==> config.mk <==
export PLATFORM = asap7
export DESIGN_NAME = conv_window_buffer
export DESIGN_NICKNAME = d
export VERILOG_FILES = /design/src/rtl/conv_window_buffer.sv
export SDC_FILE = /design/constraint.sdc
export NUM_CORES = 1
export LEC_CHECK = 0
export ABC_AREA = 0
export BUFFER_PORTS_ARGS = -buffer_cell BUFx4_ASAP7_75t_R
export CORE_AREA = 0.8 0.8 23.3 23.5
export CORNER = TC
export CTS_BUF_LIST = BUFx4_ASAP7_75t_R BUFx8_ASAP7_75t_R
export CTS_CLUSTER_SIZE = 12
export DETAILED_ROUTE_END_ITERATION = 8
export DIE_AREA = 0 0 24.1 24.3
export GPL_TIMING_DRIVEN = 1
export PLACE_DENSITY = 0.47
export SYNTH_ARGS = -nofsm -noshare
export SYNTH_HDL_FRONTEND = slang
export SYNTH_SLANG_ARGS = --single-unit
==> constraint.sdc <==
# times in ps, capacitances in fF
create_clock -name clk -period 300 [get_ports clk]
set_clock_uncertainty 15 [all_clocks]
set_input_delay 45 -clock clk [delete_from_list [all_inputs] [get_ports clk]]
set_output_delay 45 -clock clk [all_outputs]
set_load 0.5 [all_outputs]
==> src/rtl/conv_window_buffer.sv <==
// Sliding FxF window builder for a raster pixel stream. Line buffers feed the
// right column of a shift window; each complete patch is held until consumed.
module conv_window_buffer #(
  parameter int unsigned DATA_WIDTH = 8,
  parameter int unsigned F          = 3,
  parameter int unsigned IMG_W      = 8,
  parameter int unsigned IMG_H      = 8
) (
  input  logic                          clk,
  input  logic                          reset,
  input  logic [DATA_WIDTH-1:0]         pix_data,
  input  logic                          pix_valid,
  output logic                          pix_ready,
  output logic [F*F*DATA_WIDTH-1:0]     win_data,
  output logic                          win_valid,
  input  logic                          win_ready,
  output logic [$clog2(IMG_W)-1:0]      win_x,
  output logic [$clog2(IMG_H)-1:0]      win_y,
  output logic                          frame_done
);

  localparam int unsigned CW = $clog2(IMG_W);
  localparam int unsigned RW = $clog2(IMG_H);

  typedef logic [DATA_WIDTH-1:0] pix_t;

  logic [CW-1:0] col_q, col_d;
  logic [RW-1:0] row_q, row_d;
  logic [CW-1:0] x_q, x_d;
  logic [RW-1:0] y_q, y_d;
  logic          valid_q, valid_d;
  logic          done_q, done_d;

  // lb_q[0] holds the previous row, lb_q[F-2] the oldest one.
  pix_t lb_q  [F-1][IMG_W];
  pix_t lb_d  [F-1][IMG_W];
  pix_t win_q [F][F];
  pix_t win_d [F][F];
  pix_t new_col [F];

  logic accept, consume, last_col, last_row, emit;

  assign pix_ready = reset & (~valid_q | win_ready);
  assign accept    = pix_valid & pix_ready;
  assign consume   = valid_q & win_ready;
  assign last_col  = (col_q == CW'(IMG_W - 1));
  assign last_row  = (row_q == RW'(IMG_H - 1));
  assign emit      = accept && (32'(row_q) >= F - 1) && (32'(col_q) >= F - 1);

  // Incoming column, oldest row on top.
  for (genvar r = 0; r < F - 1; r++) begin : g_new_col
    assign new_col[r] = lb_q[F-2-r][col_q];
  end
  assign new_col[F-1] = pix_data;

  for (genvar r = 0; r < F; r++) begin : g_pack_r
    for (genvar c = 0; c < F; c++) begin : g_pack_c
      assign win_data[DATA_WIDTH*(r*F+c) +: DATA_WIDTH] = win_q[r][c];
    end
  end

  assign win_valid  = valid_q;
  assign win_x      = x_q;
  assign win_y      = y_q;
  assign frame_done = done_q;

  always_comb begin
    col_d   = col_q;
    row_d   = row_q;
    x_d     = x_q;
    y_d     = y_q;
    valid_d = valid_q;
    done_d  = 1'b0;
    lb_d    = lb_q;
    win_d   = win_q;

    if (consume) begin
      valid_d = 1'b0;
    end

    if (accept) begin
      for (int unsigned r = 0; r < F; r++) begin
        for (int unsigned c = 0; c < F - 1; c++) begin
          win_d[r][c] = win_q[r][c+1];
        end
        win_d[r][F-1] = new_col[r];
      end

      lb_d[0][col_q] = pix_data;
      for (int unsigned k = 1; k < F - 1; k++) begin
        lb_d[k][col_q] = lb_q[k-1][col_q];
      end

      if (last_col) begin
        col_d = '0;
        if (last_row) begin
          row_d  = '0;
          done_d = 1'b1;
        end else begin
          row_d = row_q + RW'(1);
        end
      end else begin
        col_d = col_q + CW'(1);
      end

      // A completing accept overrides a same-cycle consume.
      if (emit) begin
        valid_d = 1'b1;
        x_d     = col_q - CW'(F - 1);
        y_d     = row_q - RW'(F - 1);
      end
    end
  end

  always_ff @(posedge clk or negedge reset) begin
    if (!reset) begin
      col_q   <= '0;
      row_q   <= '0;
      x_q     <= '0;
      y_q     <= '0;
      valid_q <= 1'b0;
      done_q  <= 1'b0;
      for (int unsigned k = 0; k < F - 1; k++) begin
        for (int unsigned i = 0; i < IMG_W; i++) begin
          lb_q[k][i] <= '0;
        end
      end
      for (int unsigned r = 0; r < F; r++) begin
        for (int unsigned c = 0; c < F; c++) begin
          win_q[r][c] <= '0;
        end
      end
    end else begin
      col_q   <= col_d;
      row_q   <= row_d;
      x_q     <= x_d;
      y_q     <= y_d;
      valid_q <= valid_d;
      done_q  <= done_d;
      lb_q    <= lb_d;
      win_q   <= win_d;
    end
  end

endmodule
**After elaboration in Yosys (flattened, before gate mapping)**

Cells that the tools add are included.
W data, S select, Z words.

- Register bits: 214
- Bits of input ports: 12
- Output and inout port bits: 81

- Add/subtract/negate cells: 4
- Magnitude comparators: 4
- Equal/unequal tests: 2
- Mux-type cells: 18
- Bitwise logic cells: 6
- Reduce and logical (&&, ||, !) cells: 5

Operator list:

| kind | number |
|---|---|
| $bwmux W64 | 2 |
| $bmux W8 S3 | 2 |
| $mux W8 | 5 |
| $demux W8 S3 | 1 |
| $add A3 B1 Y3 const B | 2 |
| $eq A3 B3 Y1 const B | 2 |
| $ge A3 B2 Y1 const B | 2 |
| $mux W1 | 6 |
| $mux W3 | 2 |
| $sub A3 B2 Y3 const B | 2 |
| $ge A4 B4 Y1 const B | 1 |
| $lt A4 B1 Y1 const B | 1 |
| $not A3 Y4 | 1 |
| $reduce_and A2 Y1 | 2 |
| $and A1 B1 Y1 | 3 |
| $logic_and A1 B1 Y1 | 3 |
| $not A1 Y1 | 1 |
| $or A1 B1 Y1 | 1 |

**Logic depth before layout (Yosys ltp)**

Gate-level depths: netlist (run 1).

- Depth in word-level cells: 8
- Mapped depth: 7

**Worst setup path before layout (run 1)**

Ideal clock, no wire load.

- Kind: reg2reg
- From: register col_q[0]
- To: register lb_q[26] in the netlist's numbering
- Arrival time: 244.8 ps
- Required time: 264.7 ps
- Slack: 19.9 ps
- Stages on the path, launching flop included: 6
- Buffers on the path: 1
- Cell sequence: DFFASRHQNx1 BUFx3 AND2x2 AO221x1 AOI211x1 AO21x1

- Word-level cells in the longest chain between the ends: 6
- Elaborated cells on any way between the ends: 10
- Classes of those cells: order compare (2); mux (6); bitwise (1); reduce/logical (1)

Ends and longest elaborated chain:

| element | line | RTL |
|---|---|---|
| start: declaration | 27 | `logic [CW-1:0] col_q, col_d;` |
| start signal: assignment | 134 | `col_q <= col_d;` |
| $not A3 Y4 (implied by the code) (*) | 91 | `lb_d[k][col_q] = lb_q[k-1][col_q];` |
| $ge A4 B4 Y1 (implied by the code) / $lt A4 B1 Y1 (equally long branches) | 91 |  |
| $logic_and A1 B1 Y1 (implied by the code) | 91 |  |
| $mux W8 (implied by the code) | 91 |  |
| $demux W8 S3 | 91 |  |
| $bwmux W64 (*) | 91 |  |
| end signal: assignment | 140 | `lb_q <= lb_d;` |
| end: declaration | 35 | `pix_t lb_q [F-1][IMG_W];` |

Mark *: on every way between the ends. The rest lies on a longest branch, timed or not. The select of a mux whose other input is x is not followed.
A chain may end at the register's enable or synchronous reset.

**Worst setup path in the final report (run 1)**

- From: register col_q[1]
- To: register win_q, in the netlist win_data[45]

- Word-level cells in the longest chain between the ends: 4

Ends and longest elaborated chain:

| element | line | RTL |
|---|---|---|
| $not A3 Y4 (implied by the code) | 52 | `assign new_col[r] = lb_q[F-2-r][col_q];` |
| $bmux W8 S3 | 52 |  |
| $mux W8 (implied by the code) (2 in a row) | 52 |  |
| end signal: assignment | 141 | `win_q <= win_d;` |
| end: declaration | 37 | `pix_t win_q [F][F];` |

Every way passes these cells. The select of a mux whose other input is x is not followed.

==> results of run 1 <==
-- through the flow --
stage | cells | instance area, µm² | hold slack [ps]
5_1_grt | 1546 | 185 | 1.28
3_3_place_gp | 1464 | 175 | 50.5
4_1_cts | 1539 | 184 | 1.55
2_1_floorplan | 1219 | 159 | 8.84
3_5_place_dp | 1464 | 175 | 50.6
6_report | 1546 | 185 | 2.50
-- worst max-delay path by stage --
stage | start | to | slack (ps)
floorplan | col_q[0] | lb_q[26] | 20
detailed placement | col_q[0] | lb_q[0] | -1
global route | col_q[1] | lb_q[24] | -10
global placement | col_q[0] | win_data[40] | 2
CTS | col_q[1] | win_data[22] | -3
finish | col_q[1] | win_data[45] | -1
-- critical path: cells and delay by family, from the launching register on --
family / cells / cell delay [ps]
flops: 1 / 77
buf+inv: 2 / 59
compound gates: 4 / 98
simple gates: 1 / 25
-- what timing repair did --
action,CTS,global route
setup endpoints to repair,40,75
setup buffers,3,5
cloned,1,1
resized for setup,1,5
endpoints found under the hold margin,171,0
pin swaps,0,2
hold buffers,20,0
-- area by class of cell --
class | count | area [µm²]
clock inverter | 8 | 0.496
timing repair buffer | 181 | 19.7
tap | 168 | 4.90
multi-input combinational | 601 | 57.4
fill | 2438 | 324
sequential | 214 | 81.1
clock buffer | 43 | 7.09
tie | 214 | 9.36
inverter | 117 | 5.16
-- layer usage --
| layer | GRT usage, % | share of wire [%] | vias up |
|---|---|---|---|
| M1 | - | - | 3762 |
| M2 | 18.5 | 45 | 5870 |
| M3 | 13.7 | 46 | 422 |
| M4 | 1.58 | 6.2 | 89 |
| M5 | 1.14 | 2.4 | 0 |
| M6 | 0 | 0 | 0 |
| M7 | 0 | 0 | - |
-- logic make-up after synthesis --
group / Yosys count / synth area share, %
DFF: 214 / 54.1
xor gates and xnor gates: 3 / 0.321
and+or+nand+nor: 303 / 18.1
buffers and inverters: 190 / 7.65
other: 1 / 0.0292
AOI/OAI and AO/OA: 295 / 19.8
-- sequential cells by signal, summed over array words and instances, names as in the netlist --
| register | flops |
|---|---|
| lb_q | 128 |
| win_data | 72 |
| col_q | 3 |
| row_q | 3 |
| win_x | 3 |
| win_y | 3 |
| frame_done | 1 |
| win_valid | 1 |
-- cells in the final DEF, fill, tap and decap left out, drive strengths merged --
master and n:
OAI21 6, AOI211 5, OA222 4, OR4 8, OA21 60, XOR2 1, AOI22 2, AND3 11
AND2 43, AOI221 1, XNOR2 2, BUF 224, OR3 9, NAND2 95, AO21 159, AO33 1
INV 125, AND4 1, OA211 41, AO32 11, AO221 3, OA22 2, TIEHI 214, NOR2 132
DFFASRHQN 214, OR2 4
-- power breakdown --
group	switching [mW]	internal, mW
Clock	0.318	0.456
Combinational	0.897	1.12
Sequential	0.290	1.44
==> metrics.json, run 1 <==
{
  "detailed_routing": {
    "antenna_violating_nets_post_route": 0,
    "vias": 10143,
    "routedWlPerCell_um": 2.26,
    "m3_wirelength_um": 1610,
    "number_of_detailed_route_iterations_in_the_first_pass": 4,
    "routedLengthm2_um": 1580,
    "detail_route.wirelength_um": 3490,
    "vias_per_cell": 6.56,
    "detailroute.wirelength.m4_um": 217,
    "drtIter0Drc": 235,
    "drcViolationCount": 0
  },
  "final_layout": {
    "antenna-diode-count": 0,
    "fin_util_pct": 36.3,
    "area_added_between_synthesis_and_finish_pct": 23.5,
    "layout-drive-gt1-share_pct": 29.2,
    "nNetsFinal": 1369
  },
  "yosys": {
    "synthCells": 1006,
    "ys_ff_latch": 214,
    "synth_top_flop_cell": "DFFASRHQNx1",
    "yosysTopAreaCellShare_pct": 54.1,
    "synth_area_per_cell_um2": 0.149,
    "ys_seq_area_share_pct": 54.1,
    "post_synth_instance_area_um2": 150,
    "post_synth_num_cell_types": 35,
    "main_area_contributors_after_synthesis": "DFFASRHQNx1 (54%), AO21x1 (9.3%), NOR2x1 (7.5%)",
    "synth_async_sr_flop_share_pct": 100,
    "synth_top_cells_by_count": "DFFASRHQNx1 (214), AO21x1 (159), NOR2x1 (129), INVx1 (114), NAND2x1 (94)",
    "yosys.area.top_type": "DFFASRHQNx1",
    "synth_warnings": 1,
    "yosysMostFrequentCell": "DFFASRHQNx1"
  },
  "grt": {
    "global_route.overflow_total": 0,
    "grt_start_max_net_pins": 113,
    "grt_pass1_vias": 9050,
    "groute.usage.overall_pct": 7.15,
    "grt_pass1_wl_um": 5300
  },
  "cts": {
    "root_buffer": "BUFx8",
    "numCtsBuffers": 28,
    "worst_skew_pair_latency_ps": 84,
    "cts.clk_slew.worst_paths_ps": 15,
    "cts_max_level": 1,
    "cts_tree": "done",
    "tritoncts_num_sinks": 214,
    "number_of_buffers_on_the_longest_clock_path": 3
  },
  "sta": {
    "post-route-worst-setup-slack_ps": -1.01,
    "maxSlewViolCount": 0,
    "timing.final.crit_share_pct": 100,
    "finalCriticalPeriod_ps": 301,
    "grt_setup_unrepaired": "yes",
    "setup_tns_ps": -4.64,
    "peak_freq_mhz": 3320,
    "max_slew_margin_pct": 23.3,
    "timing_hold_violations_final": 0,
    "finalSetupViolCount": 8,
    "worst_pin_slew_ps": 245
  },
  "power_and_ir_drop": {
    "ir_worst_vdd_uv": 6270,
    "power.leakage_nw": 127,
    "power.density_nw_per_um2": 24400,
    "post_layout_power_mw": 4.52
  },
  "flow_run": {
    "maxCapViolations": 0
  },
  "setup_path": {
    "crit_required_ps": 349,
    "critPathCaptureType": "flop",
    "worst_setup_path_start_kind": "flop",
    "regToRegSetupSlack_ps": -1,
    "setup.worst_path.class": "reg2reg",
    "cp.arrival_ps": 350,
    "max_stage_delay_ps": 77,
    "timing.critical_path.fanout_max": 15,
    "worstReg2RegEnd": "win_data[45]",
    "cell_with_the_largest_stage_delay_on_the_worst_path": "DFFASRHQNx1",
    "ff_to_ff_start": "col_q[1]",
    "cells_along_the_critical_path": "BUFx6f -> AND2x2 -> AO32x1 -> AO21x1 -> AOI211x1 -> BUFx6f -> AO21x1",
    "depth_of_the_most_critical_reg_to_reg_path": 7
  },
  "floorplan": {
    "die-width_um": 24.1,
    "placement_rows": 84,
    "die_area_um2": 586,
    "die_h_um": 24.3,
    "initial_core_util_pct": 29.4,
    "core_um2": 509,
    "io-pin-count": 93
  },
  "placed_design": {
    "preCtsSetupSlack_ps": -1.29,
    "gp_congestion": 0.540,
    "place_hpwl_um": 2290,
    "io_buffers": 92
  },
  "outcome": {
    "outcome": "finished, violations left",
    "failing_checks": "negative setup slack"
  },
  "hold_path": {
    "hold_path_class": "in2async"
  }
}
Power figures use the tool's default switching activity.
==> run 2, diff against run 1 <==
==> config.mk (replaced) <==
export PLATFORM = asap7
export DESIGN_NAME = conv_window_buffer
export DESIGN_NICKNAME = d
export VERILOG_FILES = /design/src/rtl/conv_window_buffer.sv
export SDC_FILE = /design/constraint.sdc
export NUM_CORES = 1
export LEC_CHECK = 0
export ABC_AREA = 1
export BUFFER_PORTS_ARGS = -buffer_cell BUFx4_ASAP7_75t_R
export CORE_AREA = 0.8 0.8 24.4 24.6
export CORNER = TC
export CTS_BUF_LIST = BUFx4_ASAP7_75t_R BUFx8_ASAP7_75t_R
export CTS_CLUSTER_SIZE = 12
export DETAILED_ROUTE_END_ITERATION = 8
export DIE_AREA = 0 0 25.2 25.4
export GPL_TIMING_DRIVEN = 1
export PLACE_DENSITY = 0.46
export SYNTH_ARGS = -nofsm -noshare
export SYNTH_HDL_FRONTEND = slang
export SYNTH_SLANG_ARGS = --single-unit
==> run 2 against run 1 <==
The run now ends clean. Area after synthesis rose by 9.7%. Count of clock-buffer cells in the layout rose by 1. Fmax rose by 4.4%. Sequential cell count did not move. Non-clock buffer count rose by 10. Critical path type unchanged. Critical endpoint is now win_data[33].
==> metrics.json, run 2 <==
{
  "final_layout": {
    "fill_cells": {"value": 2745, "change": "+13%"},
    "fin_util": {"value": 35.3, "unit": "%", "change": "-1.0 points"},
    "antenna-diode-count": {"value": 0, "change": "unchanged"},
    "largest-register": "lb_q",
    "finish.instance_area": {"value": 198, "unit": "µm²", "change": "+6.7%"},
    "max_reg_flops": {"value": 128, "change": "unchanged"},
    "nNetsFinal": {"value": 1478, "change": "+8.0%"},
    "top_library_cells_by_usage_in_the_layout_fill_and_taps_aside": "DFFASRHQNx1 (214), TIEHIx1 (214), NOR2x1 (189), INVx1 (151), AOI21x1 (144)",
    "area_added_between_synthesis_and_finish_pct": 20.1,
    "layout-drive-gt1-share": {"value": 20.3, "unit": "%", "change": "-8.8 points"},
    "finalNonFillerCells": {"value": 1661, "change": "+7.4%"}
  },
  "setup_path": {
    "max_stage_delay": {"value": 64, "unit": "ps", "change": "-13 ps"},
    "timing.critical_path.fanout_max": {"value": 30, "change": "+15"},
    "cp.arrival": {"value": 337, "unit": "ps", "change": "-12 ps"},
    "critPathCaptureType": "flop",
    "worst_setup_path_start_kind": "flop",
    "critical_path.most_common_cell": "BUFx6f",
    "crit_required": {"value": 349, "unit": "ps", "change": "about the same"},
    "cells_along_the_critical_path": "OAI21x1 -> NOR2x2 -> BUFx6f -> BUFx6f -> NOR2x1 -> AO21x1",
    "setup.worst_path.class": "reg2reg",
    "cell_with_the_largest_stage_delay_on_the_worst_path": "DFFASRHQNx1"
  },
  "yosys": {
    "yosysMostFrequentCell": "DFFASRHQNx1",
    "yosysTopAreaCellShare": {"value": 49.3, "unit": "%", "change": "-4.8 points"},
    "synthCells": {"value": 1103, "change": "+9.6%"},
    "ys_ff_latch": {"value": 214, "change": "unchanged"},
    "main_area_contributors_after_synthesis": "DFFASRHQNx1 (49%), AOI21x1 (10%), NOR2x1 (10%)",
    "yosys.area.top_type": "DFFASRHQNx1",
    "synth_area_per_cell": {"value": 0.149, "unit": "µm²", "change": "about the same"},
    "post_synth_instance_area": {"value": 164, "unit": "µm²", "change": "+9.7%"},
    "synth_warnings": {"value": 1, "change": "unchanged"},
    "ys_seq_area_share": {"value": 49.3, "unit": "%", "change": "-4.8 points"},
    "post_synth_num_cell_types": {"value": 28, "change": "-20%"},
    "synth_top_cells_by_count": "DFFASRHQNx1 (214), NOR2x1 (188), INVx1 (151), AOI21x1 (144), AO21x1 (103)",
    "synth_async_sr_flop_share": {"value": 100, "unit": "%", "change": "unchanged"},
    "synth_top_flop_cell": "DFFASRHQNx1"
  },
  "sta": {
    "worst_pin_slew": {"value": 214, "unit": "ps", "change": "-31.0 ps"},
    "finalCriticalPeriod": {"value": 288, "unit": "ps", "change": "-12.7 ps"},
    "maxSlewViolCount": {"value": 0, "change": "unchanged"},
    "setup_tns": {"value": 0, "unit": "ps", "change": "+4.64 ps"},
    "finalSetupViolCount": {"value": 0, "change": "-8"},
    "max_slew_margin": {"value": 33.0, "unit": "%", "change": "+9.7 points"},
    "grt_setup_unrepaired": "no",
    "peak_freq": {"value": 3470, "unit": "MHz", "change": "+4.4%"},
    "timing_hold_violations_final": {"value": 0, "change": "unchanged"},
    "timing.final.crit_share": {"value": 96.1, "unit": "%", "change": "-4.2 points"}
  },
  "grt": {
    "grt_start_max_net_pins": {"value": 75, "change": "-34%"},
    "grt_pass1_vias": {"value": 9618, "change": "+6.3%"},
    "global_route.overflow_total": {"value": 0, "change": "unchanged"},
    "grt_pass1_wl": {"value": 5700, "unit": "µm", "change": "+7.5%"},
    "groute.usage.overall": {"value": 7.08, "unit": "%", "change": "-0.069 points"}
  },
  "power_and_ir_drop": {
    "post_layout_power": {"value": 4.67, "unit": "mW", "change": "+3.3%"},
    "power.density": {"value": 23700, "unit": "nW/µm²", "change": "-3.1%"},
    "power.leakage": {"value": 131, "unit": "nW", "change": "+3.2%"},
    "ir_worst_vdd": {"value": 5390, "unit": "µV", "change": "-14%"}
  },
  "cts": {
    "root_buffer": "BUFx8",
    "numCtsBuffers": {"value": 28, "change": "unchanged"},
    "number_of_buffers_on_the_longest_clock_path": {"value": 3, "change": "unchanged"},
    "cts_tree": "done",
    "tritoncts_num_sinks": {"value": 214, "change": "unchanged"},
    "cts_max_level": {"value": 1, "change": "unchanged"},
    "worst_skew_pair_latency": {"value": 85, "unit": "ps", "change": "about the same"},
    "cts.clk_slew.worst_paths": {"value": 15, "unit": "ps", "change": "about the same"}
  },
  "detailed_routing": {
    "antenna_violating_nets_post_route": {"value": 0, "change": "unchanged"},
    "drtIter0Drc": {"value": 172, "change": "-27%"},
    "drcViolationCount": {"value": 0, "change": "unchanged"},
    "number_of_detailed_route_iterations_in_the_first_pass": {"value": 3, "change": "-1"},
    "vias_per_cell": {"value": 6.28, "change": "-4.2%"},
    "detail_route.wirelength": {"value": 3740, "unit": "µm", "change": "+7.1%"},
    "vias": {"value": 10435, "change": "+2.9%"},
    "routedWlPerCell": {"value": 2.25, "unit": "µm", "change": "-0.29%"}
  },
  "placed_design": {
    "place_hpwl": {"value": 2630, "unit": "µm", "change": "+14%"},
    "gp_congestion": {"value": 0.537, "change": "-0.54%"},
    "dp_cells": {"value": 1588, "change": "+8.5%"},
    "io_buffers": {"value": 92, "change": "unchanged"},
    "dpl-instance-area": {"value": 188, "unit": "µm²", "change": "+7.9%"}
  },
  "floorplan": {
    "die-width": {"value": 25.2, "unit": "µm", "change": "+4.6%"},
    "initial_core_util": {"value": 29.4, "unit": "%", "change": "-0.036 points"},
    "core": {"value": 559, "unit": "µm²", "change": "+9.8%"},
    "io-pin-count": {"value": 93, "change": "unchanged"},
    "die_area": {"value": 640, "unit": "µm²", "change": "+9.3%"},
    "die_h": {"value": 25.4, "unit": "µm", "change": "+4.5%"},
    "placement_rows": {"value": 88, "change": "+4.8%"}
  },
  "hold_path": {
    "hold_path_class": "in2reg"
  },
  "outcome": {
    "outcome": "finished clean"
  },
  "flow_run": {
    "maxCapViolations": {"value": 0, "change": "unchanged"}
  }
}
run 2: changes by cell type after synthesis, sizes merged, moves of 11 or more:
cell	before	now
OA211	41	0
OA21	60	2
AND2	43	17
OAI21	6	74
AOI21	0	144
INV	117	158
AO32	11	0
AO21	159	109
NOR2	132	197
run 2: metal layers:
layer  share of wire [%]  wire length, µm  track usage (%)  vias up
M2                    44             1640             17.8     6024
M4                   6.3              236             1.43       76
M6                     0                0                0        0
M3                    48             1790             14.0      359
M5                   1.9               71             1.23        0
M7                     0                0                0        -
M1                     -                -                -     3976
run 2: path summary, 6_finish.rpt:
kind	from	to	slack, ps	cells past startpoint
min reg2reg	lb_q[84]	lb_q[84]	42	1
min	pix_data[1]	win_data[65]	5	3
max reg2reg	win_valid	win_data[33]	12	6
min in group asynchronous	reset	lb_q[2]	13	5
max	win_valid	win_data[33]	12	6
max in group asynchronous	reset	lb_q[113]	140	6
run 2: through the flow:
stage               setup WS (ps)  hold WS [ps]
global route                 1.77         0.342
global placement             4.66          42.3
finish                       11.7          5.36
CTS                         0.696         0.468
detailed placement           3.33          42.6
floorplan                    28.0          8.84
run 2: cells by family (layout without fill, tap and decap cells):
| logic type | count (synthesis) | in the layout | synth area share, % |
|---|---|---|---|
| XOR/XNOR | 3 | 3 | 0.293 |
| flip-flops | 214 | 214 | 49.3 |
| buffers and inverters | 230 | 398 | 9.93 |
| AND/OR/NAND/NOR | 308 | 309 | 17.4 |
| other | 1 | 214 | 0.0266 |
| AO/OA/AOI/OAI | 347 | 347 | 23.0 |
run 2: what timing repair did:
item,CTS,global route
setup endpoints to repair,0,31
gates resized for setup,0,2
hold buffers,15,2
endpoints found under the hold margin,85,2
setup buffers,0,6
run 2: layout make-up:
type	instances	area [µm²]	area share, %
Multi-Input combinational cell	659	67.1	33.9
Inverter	158	7.19	3.64
Tie cell	214	9.36	4.74
Clock buffer	44	7.04	3.57
Sequential cell	214	81.1	41.1
Tap cell	176	5.13	2.60
Timing Repair Buffer	191	20.3	10.3
Clock inverter	5	0.292	0.148
run 2: power by group:
part	internal [mW]	switching, mW	total (mW)
combinational	0.968	1.30	2.27
clock	0.448	0.312	0.761
sequential	1.39	0.258	1.64
total	2.80	1.87	4.67
run 2: critical path: cells and delay by family (launching register included):
kind	cells	cell delay (ps)
DFF	1	64
AOI/OAI and AO/OA	2	50
and+or+nand+nor	2	50
buffers and inverters	2	68
